<file path="src/rtl/convo_relu_maxpool.sv">
// ReLU with 8-bit saturation followed by 2x2 stride-2 max pooling over a raster-order
// convolution sample stream; emits one pooled pixel per completed 2x2 window.
module convo_relu_maxpool #(
  parameter int unsigned N     = 10,
  parameter int unsigned IN_W  = 13,
  parameter int unsigned OUT_W = 8
) (
  input  logic             clk,
  input  logic             reset,
  input  logic [IN_W-1:0]  conv_in,
  input  logic             conv_valid,
  output logic [OUT_W-1:0] pool_out,
  output logic             pool_valid,
  output logic             pool_last,
  output logic             frame_busy
);

  localparam int unsigned M    = N - 2;
  localparam int unsigned Half = M / 2;
  localparam int unsigned CW   = (M > 1) ? $clog2(M) : 1;
  localparam int unsigned BW   = (Half > 1) ? $clog2(Half) : 1;
  localparam logic [CW-1:0] LastIdx = CW'(M - 1);

  logic [CW-1:0]    col_q, col_d, row_q, row_d;
  logic [OUT_W-1:0] held_q, held_d;
  logic [OUT_W-1:0] row_buf_q [Half];
  logic [OUT_W-1:0] out_q, out_d;
  logic             valid_q, valid_d, last_q, last_d, busy_q, busy_d;

  logic [OUT_W-1:0] relu, pair_max, buf_rd, pool_max;
  logic [BW-1:0]    buf_idx;
  logic             col_last, row_last, buf_we;

  // Negative -> 0; anything above the unsigned output range clips to all-ones.
  always_comb begin
    relu = conv_in[OUT_W-1:0];
    if (conv_in[IN_W-1]) begin
      relu = '0;
    end else if (|conv_in[IN_W-2:OUT_W]) begin
      relu = '1;
    end
  end

  assign buf_idx  = BW'(col_q >> 1);
  assign buf_rd   = row_buf_q[buf_idx];
  assign pair_max = (held_q > relu) ? held_q : relu;
  assign pool_max = (buf_rd > pair_max) ? buf_rd : pair_max;
  assign col_last = (col_q == LastIdx);
  assign row_last = (row_q == LastIdx);
  assign buf_we   = conv_valid && col_q[0] && !row_q[0];

  always_comb begin
    col_d   = col_q;
    row_d   = row_q;
    held_d  = held_q;
    out_d   = out_q;
    valid_d = 1'b0;
    last_d  = 1'b0;
    busy_d  = busy_q;
    if (conv_valid) begin
      busy_d = 1'b1;
      if (!col_q[0]) begin
        held_d = relu;
      end
      if (col_last) begin
        col_d = '0;
        row_d = row_last ? '0 : row_q + 1'b1;
      end else begin
        col_d = col_q + 1'b1;
      end
      if (col_q[0] && row_q[0]) begin
        out_d   = pool_max;
        valid_d = 1'b1;
        last_d  = col_last && row_last;
      end
      // Busy drops in the same cycle the final pixel is presented.
      if (col_last && row_last) begin
        busy_d = 1'b0;
      end
    end
  end

  always_ff @(posedge clk or negedge reset) begin
    if (!reset) begin
      col_q   <= '0;
      row_q   <= '0;
      held_q  <= '0;
      out_q   <= '0;
      valid_q <= 1'b0;
      last_q  <= 1'b0;
      busy_q  <= 1'b0;
    end else begin
      col_q   <= col_d;
      row_q   <= row_d;
      held_q  <= held_d;
      out_q   <= out_d;
      valid_q <= valid_d;
      last_q  <= last_d;
      busy_q  <= busy_d;
    end
  end

  // Row buffer contents are fully rewritten by each even row before being read.
  always_ff @(posedge clk) begin
    if (buf_we) begin
      row_buf_q[buf_idx] <= pair_max;
    end
  end

  assign pool_out   = out_q;
  assign pool_valid = valid_q;
  assign pool_last  = last_q;
  assign frame_busy = busy_q;

endmodule
</file>
<file path="config.mk">
export PLATFORM = asap7
export DESIGN_NAME = convo_relu_maxpool
export DESIGN_NICKNAME = d
export VERILOG_FILES = /design/src/rtl/convo_relu_maxpool.sv
export SDC_FILE = /design/constraint.sdc
export NUM_CORES = 1
export LEC_CHECK = 0
export ABC_CLOCK_PERIOD_IN_PS = 1040
export BUFFER_PORTS_ARGS = -buffer_cell BUFx3_ASAP7_75t_R
export CORE_MARGIN = 1.5
export CORE_UTILIZATION = 50
export CORNER = WC
export CTS_CLUSTER_DIAMETER = 50
export DETAILED_ROUTE_END_ITERATION = 12
export MAX_ROUTING_LAYER = M5
export PLACE_DENSITY = 0.78
export SYNTH_ARGS = -nofsm -noshare
export SYNTH_HDL_FRONTEND = slang
export SYNTH_SLANG_ARGS = --single-unit
</file>
<file path="constraint.sdc">
# times in ps, capacitances in fF
create_clock -name clk -period 1040 [get_ports clk]
set_input_delay 104 -clock clk [delete_from_list [all_inputs] [get_ports clk]]
set_output_delay 104 -clock clk [all_outputs]
set_load 1 [all_outputs]
</file>
==> impl_metrics.json, run 1 <==
{
  "grt_pass1_vias": 3528,
  "yosysTopAreaCellShare_pct": 17.39,
  "avgSynthCellArea_um2": 0.1339,
  "vias": 3761,
  "cap_violations": 0,
  "cp_data_required_time_ps": 1096,
  "p_leak_nw": 586.2,
  "grt-ovfl-total": 0,
  "first_iter_violations": 57,
  "cts_buffer_depth": 2,
  "postSynthCellCount": 407,
  "multiInputGateArea_um2": 31.23,
  "dr.pass1.iters": 4,
  "ir_worst_vdd_mv": 2.287,
  "seq_area_frac_synth_pct": 34.51,
  "drive_gt1_share_pct": 35.68,
  "fin_skew_ps": 9.854,
  "worst-path-max-fanout": 15,
  "yosysWarnings": 1,
  "critPathLaunchType": "input pin",
  "fillers": 532,
  "synth_cell_types": 45,
  "min_period_ps": 852.8,
  "power.density_mw_per_mm2": 6019,
  "rows": 38,
  "finalSetupViolations": 0,
  "io_buffers": 26,
  "synth.largest_area_cell": "DFFASRHQNx1",
  "root_buffer": "BUFx2",
  "wirelength_mm": 1.009,
  "synthFlopType": "DFFHQNx1",
  "outcome": "completed",
  "max-slew-margin-rel_pct": 27.40,
  "viasPerCell": 7.096,
  "hp-class": "input pin to async pin",
  "coreArea_um2": 106.9,
  "drc": 0,
  "drtAntennaViolNets": 0,
  "clk-insertion-delay-late_ps": 94,
  "postCtsSetupRepairBufs": 0,
  "path_class": "input pin to flop",
  "diodes": 0,
  "finalNetCount": 465,
  "die-area_um2": 180.6,
  "worstSetupEndpointType": "flop",
  "cp_slowest_cell": "OR4x1",
  "max_freq_mhz": 1173,
  "setup_tns_ps": 0,
  "cts_tree": "done",
  "numClockSinks": 57,
  "period_share_pct": 82.00,
  "rsz0062_at_grt": "false",
  "track_usage_pct": 9.185,
  "mostFrequentLayoutCells": "NAND2x1 (49), OA21x2 (49), INVx1 (42)",
  "gp_congestion": 0.5861,
  "area_growth_pct": 9.256,
  "tightest_slew_ps": 232.3,
  "pin_count": 27,
  "clk_pin_slew_ps": 47,
  "critPathArrivalTime_ps": 908,
  "synthTopCellsByArea": "DFFASRHQNx1 (17%), DFFHQNx1 (17%), OA21x2 (9.2%)",
  "cp_cell_sequence": "BUFx3, OR4x1, OA31x2, AO221x1, OR2x6, OA21x2, OA21x2, AO21x1, XNOR2x2, AND5x2, AO221x1, BUFx2, AOI21x1, OAI22x1",
  "wire_per_inst_um": 1.904,
  "grt_max_degree": 32,
  "drv_slew": 0,
  "slowest_delay_ps": 131,
  "grt_pass1_wl_mm": 1.672,
  "place_ws_ps": 95.16,
  "hpwl_um": 743.1,
  "die_h_um": 13.44,
  "hold_viol": 0,
  "cts_resized": 0,
  "synth_area_um2": 54.50,
  "htreeDepth": 3,
  "final-seq-area_um2": 18.81,
  "hold_buffers": 0,
  "cts_made_buffers": 9,
  "layout_setup_ws_ps": 187.2,
  "async_flop_share_pct": 43.86,
  "ys_ff_latch": 57,
  "initial_core_util_pct": 50.97,
  "die_w_um": 13.44
}
## synth_stat cells, drive strengths merged, types with 2 or more instances
master      n
OR2         9
DFFASRHQN  25
OR5         4
NAND2      49
BUF        23
AO22        2
NOR3        2
OA31        5
OAI22       8
OAI21      15
AO31        7
AO221       4
OR4         5
OA211      11
AO21       32
XOR2        2
DFFHQN     32
NAND3       2
OR3         6
AND2        9
INV        44
XNOR2       8
OA21       49
AND3       10
MAJ         3
OA22        2
AND4        6
NOR2       16
AOI21      12
## per-layer routing
layer,GRT usage [%],wire [um],up-vias
M1,-,-,1471
M6,-,0,0
M4,1.384,59,22
M2,16.69,418,2080
M7,-,0,-
M3,14.27,510,188
M5,1.851,21,0
## kinds of logic (layout without fill, tap and decap cells)
| logic type | count (synthesis) | after routing | synth area share, % |
|---|---|---|---|
| xor gates and xnor gates | 10 | 10 | 2.943 |
| and+or+nand+nor | 119 | 119 | 21.08 |
| other | 1 | 25 | 0.08026 |
| adders and majority gates | 3 | 3 | 0.7223 |
| DFF | 57 | 57 | 34.51 |
| AOI/OAI and AO/OA | 150 | 150 | 32.56 |
| buffers and inverters | 67 | 90 | 8.106 |
## report_power, final
part	switching [W]	internal (W)
sequential	0.0000219	0.0000918
combinational	0.000103	0.000102
clock	0.0000188	0.0000202
## worst paths after layout
path                            depth (start not counted)     endpoint        start  slack, ps
worst max-delay path                                   14  pool_out[0]   conv_in[9]        187
worst min-delay path                                    1     row_q[1]        reset         11
worst max register to register                         13  pool_out[0]    held_q[6]        197
worst min register to register                          1  pool_out[1]  pool_out[1]         82
max in group asynchronous                               1    held_q[6]        reset        984
min in group clk                                        3    held_q[0]   conv_in[0]         51
## worst max-delay path, delay by kind of cell
kind | cells | cell delay [ps]
compound gates | 8 | 396
xor+xnor | 1 | 55
buf+inv | 2 | 101
simple gates | 3 | 245
## area by class of cell
class / instances / share of cell area [%]
inverters: 44 / 3.281
clock buffers: 14 / 2.547
flip-flops and latches: 57 / 31.59
clock inverters: 2 / 0.2449
tie cells: 25 / 1.836
repair buffers: 30 / 4.334
well taps: 76 / 3.722
multi-input cells: 282 / 52.45
## flip-flops by register name, indices dropped and copies added (netlist names)
signal / flops
held_q: 8
col_q: 3
pool_last: 1
row_q: 3
pool_valid: 1
frame_busy: 1
pool_out: 8
row_buf_q: 32
## stage by stage
step                      std cells  total power [W]  hold slack, ps  area, um^2  utilization, %
after floorplan                 431        0.0003044           75.75       55.55               -
after global placement          514        0.0003160           82.99       57.88           54.13
after detailed placement        514        0.0003200           83.72       57.88           54.13
after CTS                       530        0.0003581           13.14       59.54           55.69
after global routing            530        0.0003725           7.233       59.54           55.69
final                           530        0.0003584           11.41       59.54           55.69
Note: power is estimated with default switching activity, not from simulation.
==> inputs of run 2 (changes only) <==
--- a/config.mk
+++ b/config.mk
@@ -5,7 +5,7 @@
 export SDC_FILE = /design/constraint.sdc
 export NUM_CORES = 1
 export LEC_CHECK = 0
-export ABC_CLOCK_PERIOD_IN_PS = 1040
+export ABC_CLOCK_PERIOD_IN_PS = 712
 export BUFFER_PORTS_ARGS = -buffer_cell BUFx3_ASAP7_75t_R
 export CORE_MARGIN = 1.5
 export CORE_UTILIZATION = 50
@@ -13,7 +13,7 @@
 export CTS_CLUSTER_DIAMETER = 50
 export DETAILED_ROUTE_END_ITERATION = 12
 export MAX_ROUTING_LAYER = M5
-export PLACE_DENSITY = 0.78
+export PLACE_DENSITY = 0.8
 export SYNTH_ARGS = -nofsm -noshare
 export SYNTH_HDL_FRONTEND = slang
 export SYNTH_SLANG_ARGS = --single-unit
==> constraint.sdc (replaced) <==
# times in ps, capacitances in fF
create_clock -name clk -period 712 [get_ports clk]
set_input_delay 71.2 -clock clk [delete_from_list [all_inputs] [get_ports clk]]
set_output_delay 71.2 -clock clk [all_outputs]
set_load 1 [all_outputs]
==> run 2 against run 1 <==
  * The run now ends with setup timing unresolved
  * Design area rose by 9.4%
  * Sequential share of layout area shrank 2.7 points
  * Clock skew up 0.25 ps
  * Critical path type is now flop to flop
  * Clock-buffer cell count is 1 lower
  * Critical endpoint is now pool_out[6]
  * Via count grew 6.3%
  * Clock power increased by 39%
  * Largest power group unchanged
  * Critical path depth rose by 1
==> impl_metrics.json, run 2 (same netlist as run 1, synthesis figures left out) <==
{
  "place_inst": 565,
  "outcome": "finished, violations left",
  "fin_skew_ps": 10.10,
  "critPathTopFamily": "compound AO/OA/AOI/OAI gates",
  "min_period_ps": 729.5,
  "slowest_delay_ps": 123,
  "drtAntennaViolNets": 0,
  "track_usage_pct": 9.860,
  "r2r_setup_slack_ps": -17,
  "coreArea_um2": 106.9,
  "cp_data_required_time_ps": 771,
  "die_w_um": 13.44,
  "layout_commonest_cell": "BUFx2",
  "clk_pin_slew_ps": 49,
  "path_class": "flop to flop",
  "pin_count": 27,
  "largest_reg_flops": 32,
  "worstSetupEndpointType": "flop",
  "hold_depth": 3,
  "first_iter_violations": 73,
  "r2r-start": "held_q[6]",
  "dr.pass1.iters": 4,
  "wl_m2_um": 440,
  "route.m3.wl_um": 540,
  "mostFrequentLayoutCells": "BUFx2 (63), NAND2x1 (49), OA21x2 (49)",
  "area_growth_pct": 19.48,
  "power.density_mw_per_mm2": 8701,
  "diodes": 0,
  "cp_slowest_cell": "DFFASRHQNx1",
  "r2r-end": "pool_out[6]",
  "numClockSinks": 57,
  "wl_m4_um": 90,
  "ir_worst_vdd_mv": 4.264,
  "layout_setup_ws_ps": -17.49,
  "finalNetCount": 532,
  "cts_made_buffers": 9,
  "io_buffers": 26,
  "max_freq_mhz": 1371,
  "hold_viol": 0,
  "clk-insertion-delay-late_ps": 95,
  "cap_violations": 0,
  "htreeDepth": 3,
  "cp.buffers_inverters": 3,
  "cpMostUsedCell": "OA21x2",
  "setup_tns_ps": -112.4,
  "fin_area_um2": 65.11,
  "wire_per_inst_um": 1.817,
  "whs_ps": 19.63,
  "grt_pass1_vias": 3786,
  "drc": 0,
  "p_leak_nw": 688.1,
  "hp-class": "input pin to flop",
  "max-slew-margin-rel_pct": 30.73,
  "gp_congestion": 0.5822,
  "final_cells": 597,
  "tightest_slew_ps": 221.7,
  "worstRegToRegCells": 15,
  "min_to": "held_q[0]",
  "violations": "setup timing",
  "critPathLaunchType": "flop",
  "period_share_pct": 102.5,
  "fin_util_pct": 60.89,
  "drv_slew": 0,
  "die-area_um2": 180.6,
  "cts_tree": "done",
  "vias": 3997,
  "top_register": "row_buf_q",
  "die_h_um": 13.44,
  "critPathArrivalTime_ps": 789,
  "dpl_cell_area_um2": 62.04,
  "hp-start": "conv_in[0]",
  "cts_buffer_depth": 2,
  "finalSetupViolations": 7,
  "wirelength_mm": 1.085,
  "root_buffer": "BUFx2",
  "grt_pass1_wl_mm": 1.803,
  "grt-ovfl-total": 0,
  "multiInputGateArea_um2": 31.30,
  "rows": 38,
  "cp_cell_sequence": "BUFx3, OR2x2, MAJx2, OA21x2, OA21x2, OA211x2, OA21x2, OR4x1, AO221x1, BUFx3, NOR3x1, NAND2x1, BUFx6f, AO31x2, OAI22x1",
  "rsz0062_at_grt": "true",
  "final-seq-area_um2": 18.81,
  "viasPerCell": 6.695,
  "worst-path-max-fanout": 7,
  "initial_core_util_pct": 50.97,
  "hpwl_um": 792.5,
  "fillers": 524,
  "drive_gt1_share_pct": 44.15,
  "grt_max_degree": 27
}
==> run 2: cell count changes in the layout (fill, tap and decap cells not counted) <==
cell and change:
BUFx8 +1, AND2x2 -1, AO21x1 -1, BUFx6f +8, INVx5 +1, BUFx24 -1
BUFx2 +48, AO21x2 +1, BUFx3 +9, AND2x4 +1, BUFx10 +1
==> run 2: report_power, final <==
group	switching (W)	internal, W
Sequential	0.0000273	0.000134
Clock	0.0000287	0.0000255
Combinational	0.000167	0.000184
Total	0.000223	0.000343
==> run 2: what timing repair did <==
item | CTS | global route
gates resized for setup | 6 | 1
setup buffers | 8 | 4
cloned | 2 | 0
hold buffers | 1 | 1
setup endpoints to repair | 7 | 7
endpoints found under the hold margin | 25 | 17
pin swaps | 19 | 12
==> run 2: layout make-up <==
type | count | area share, %
multi-input cells | 282 | 48.07
well taps | 76 | 3.403
clock buffers | 13 | 2.015
inverters | 44 | 3.000
repair buffers | 97 | 12.56
tie cells | 25 | 1.679
flip-flops and latches | 57 | 28.88
clock inverters | 3 | 0.3807
==> run 2: how the worst max path moves through the flow <==
| stage | start | to | cells after the start |
|---|---|---|---|
| after floorplan | conv_in[7] | pool_out[4] | 15 |
| after global placement | conv_in[9] | pool_out[2] | 15 |
| after detailed placement | conv_in[9] | pool_out[3] | 15 |
| after CTS | held_q[6] | pool_out[3] | 15 |
| after global routing | held_q[6] | pool_out[6] | 14 |
| final | held_q[6] | pool_out[6] | 15 |
==> run 2: per-layer routing <==
metal	share of wire, %	global-route usage [%]
M7	0	-
M2	41	18.11
M5	1.2	1.196
M6	0	-
M4	8.3	2.197
M3	50	15.19
==> run 2: worst reg2reg max path, stage by stage, from the launching register on <==
cell         delay, ps
DFFASRHQNx1        123
BUFx3               44
OR2x2               34
MAJx2               38
OA21x2              36
OA21x2              33
OA211x2             56
OA21x2              37
OR4x1               61
AO221x1             57
BUFx3               34
NOR3x1              22
NAND2x1             27
BUFx6f              38
AO31x2              33
OAI22x1             20
==> run 2: per-stage QoR <==
stage / power [W] / setup slack (ps)
final: 0.0005666 / -17.49
after global routing: 0.0005887 / -26.90
after CTS: 0.0005631 / -8.891
after detailed placement: 0.0004971 / -68.22
after global placement: 0.0004913 / -59.56
after floorplan: 0.0004444 / -64.43
==> inputs of run 3 (changes only) <==
--- a/config.mk
+++ b/config.mk
@@ -5,8 +5,9 @@
 export SDC_FILE = /design/constraint.sdc
 export NUM_CORES = 1
 export LEC_CHECK = 0
-export ABC_CLOCK_PERIOD_IN_PS = 712
+export ABC_CLOCK_PERIOD_IN_PS = 600
 export BUFFER_PORTS_ARGS = -buffer_cell BUFx3_ASAP7_75t_R
+export CAP_MARGIN = 20
 export CORE_MARGIN = 1.5
 export CORE_UTILIZATION = 50
 export CORNER = WC
==> constraint.sdc (replaced) <==
# times in ps, capacitances in fF
create_clock -name clk -period 600 [get_ports clk]
set_input_delay 60 -clock clk [delete_from_list [all_inputs] [get_ports clk]]
set_output_delay 60 -clock clk [all_outputs]
set_load 1 [all_outputs]
==> run 3 against run 2 <==
  * The flow still finishes with violations (setup timing)
  * Flip-flop and latch count stayed put
  * Sequential share of layout area is 1.0 points lower
  * Non-clock buffer count is 25 higher
  * Clock skew is 0.59 ps lower
  * Global-route usage is 0.096 points higher
  * Core utilization is 2.2 points higher
  * Via count is 3.1% higher
  * Design area is 3.6% higher
  * Total power is 25% higher
  * Routed wire length is 1.6% higher
  * Clock-buffer cell count stayed put
  * Maximum frequency is 0.32% higher
  * Critical endpoint is now pool_out[5]
==> impl_metrics.json, run 3 (same netlist as run 1, synthesis figures left out) <==
{
  "whs_ps": 14.08,
  "rsz0062_at_grt": "true",
  "p_switching_w": 0.0002714,
  "rows": 38,
  "clk_pin_slew_ps": 54,
  "switching_share_pct": 38.20,
  "route.m3.wl_um": 555,
  "top_layer_used": "M5",
  "cpMostUsedCell": "BUFx3",
  "initial_core_util_pct": 50.97,
  "cts_made_buffers": 9,
  "drc": 0,
  "place_inst": 591,
  "cp_slowest_cell": "DFFASRHQNx1",
  "critPathArrivalTime_ps": 789,
  "p_int_w": 0.0004383,
  "cp.buffers_inverters": 3,
  "finalNetCount": 557,
  "grt_max_degree": 26,
  "worstSetupEndpointType": "flop",
  "dr.pass1.iters": 3,
  "path_class": "flop to flop",
  "setup_tns_ps": -896.1,
  "drtAntennaViolNets": 0,
  "cp_data_required_time_ps": 662,
  "numClockSinks": 57,
  "worst-path-max-fanout": 8,
  "cts_buffer_depth": 2,
  "pwr-share-clk_pct": 11.3,
  "multiInputGateArea_um2": 31.30,
  "layout_setup_ws_ps": -127.1,
  "violations": "setup timing",
  "hp-class": "input pin to flop",
  "grt_pass1_wl_mm": 1.822,
  "wire_per_inst_um": 1.772,
  "slowest_delay_ps": 98,
  "htreeDepth": 3,
  "io_buffers": 26,
  "final_cells": 622,
  "fillers": 528,
  "pin_count": 27,
  "drv_slew": 0,
  "power.density_mw_per_mm2": 10530,
  "mostFrequentLayoutCells": "BUFx2 (82), NAND2x1 (49), OA21x2 (49)",
  "die_w_um": 13.44,
  "layout_commonest_cell": "BUFx2",
  "drive_gt1_share_pct": 46.89,
  "vias": 4121,
  "top_register": "row_buf_q",
  "p_comb_share_pct": 62.0,
  "largest_reg_flops": 32,
  "first_iter_violations": 80,
  "period_share_pct": 121.2,
  "cp_cell_sequence": "BUFx3, NAND2x1, OA31x2, AO221x1, OR2x6, OA21x2, AO32x1, OR4x1, AO221x1, BUFx3, NOR3x1, NAND2x1, BUFx3, AO31x2, OAI22x1",
  "wirelength_mm": 1.102,
  "min_period_ps": 727.1,
  "hpwl_um": 831.7,
  "p_leak_nw": 723.4,
  "final-seq-area_um2": 18.81,
  "coreArea_um2": 106.9,
  "cap_violations": 0,
  "clk-insertion-delay-late_ps": 96,
  "viasPerCell": 6.625,
  "fin_skew_ps": 9.513,
  "finalSetupViolations": 11,
  "ir_worst_vdd_mv": 5.952,
  "pwr-share-seq_pct": 26.8,
  "critPathLaunchType": "flop",
  "area_growth_pct": 23.78,
  "max-slew-margin-rel_pct": 27.44,
  "fin_util_pct": 63.09,
  "wl_m2_um": 437,
  "diodes": 0,
  "wl_m4_um": 90,
  "grt-ovfl-total": 0,
  "outcome": "finished, violations left",
  "max_freq_mhz": 1375,
  "grt_pass1_vias": 3898,
  "root_buffer": "BUFx2",
  "tightest_slew_ps": 232.2,
  "critPathTopFamily": "compound AO/OA/AOI/OAI gates",
  "cts_tree": "done",
  "hold_viol": 0,
  "track_usage_pct": 9.955,
  "die-area_um2": 180.6,
  "die_h_um": 13.44,
  "gp_congestion": 0.5852
}
run 3: cell types whose count changed in the layout (fill, tap and decap cells not counted):
| cell | previous run | this run |
|---|---|---|
| INVx6 | 0 | 1 |
| INVx1 | 42 | 41 |
| INVx2 | 2 | 3 |
| BUFx3 | 36 | 41 |
| BUFx24 | 0 | 1 |
| BUFx10 | 2 | 3 |
| INVx3 | 2 | 1 |
| BUFx8 | 1 | 0 |
| BUFx2 | 63 | 82 |
run 3: timing repair:
| item | in CTS | in global routing |
|---|---|---|
| gates resized for setup | 7 | 6 |
| endpoints found under the hold margin | 25 | 0 |
| setup buffers | 7 | 4 |
| setup endpoints to repair | 7 | 11 |
| cloned | 2 | 0 |
| hold buffers | 2 | 0 |
| pin swaps | 15 | 23 |
run 3: area by class of cell:
class	instances	share of cell area, %
clock inverters	3	0.4322
repair buffers	122	14.93
multi-input cells	282	46.40
tie cells	25	1.621
clock buffers	13	2.529
flip-flops and latches	57	27.88
inverters	44	2.918
well taps	76	3.285
run 3: power by group through the flow:
stage	registers (W)	clock network (W)	logic (W)
after floorplan	0.000194	0	0.000333
after global placement	0.000194	0	0.000409
after detailed placement	0.000194	0	0.000416
after CTS	0.000191	0.0000801	0.000433
after global routing	0.000193	0.0000831	0.000461
final	0.000190	0.0000801	0.000440
run 3: worst paths after layout:
check                       startpoint          end  slack [ps]  depth (start not counted)
max in group asynchronous        reset    held_q[6]         520                          3
setup reg to reg             held_q[6]  pool_out[5]        -127                         15
hold reg to reg            pool_out[0]  pool_out[0]          82                          1
setup / recovery             held_q[6]  pool_out[5]        -127                         15
hold / removal              conv_valid   frame_busy          14                          2
min in group asynchronous        reset  pool_out[1]          29                          3
run 3: worst reg2reg max path, stage delays in order, from the launching register on:
cell,delay (ps)
DFFASRHQNx1,98
BUFx3,39
NAND2x1,14
OA31x2,40
AO221x1,59
OR2x6,51
OA21x2,54
AO32x1,49
OR4x1,60
AO221x1,56
BUFx3,33
NOR3x1,22
NAND2x1,27
BUFx3,41
AO31x2,31
OAI22x1,21
run 3: routing by layer:
metal	vias to the layer above	GRT usage [%]
M7	-	-
M6	0	-
M5	0	1.806
M4	23	1.955
M3	200	15.59
M2	2243	17.70
M1	1655	-
run 3: stage by stage:
step                      total power [W]  cell area, um^2  setup WS (ps)
final                           0.0007105            67.46         -127.1
after global routing            0.0007369            67.46         -142.4
after CTS                       0.0007043            67.02         -125.7
after detailed placement        0.0006105            64.01         -168.6
after global placement          0.0006028            64.01         -157.4
after floorplan                 0.0005273            55.55         -165.2
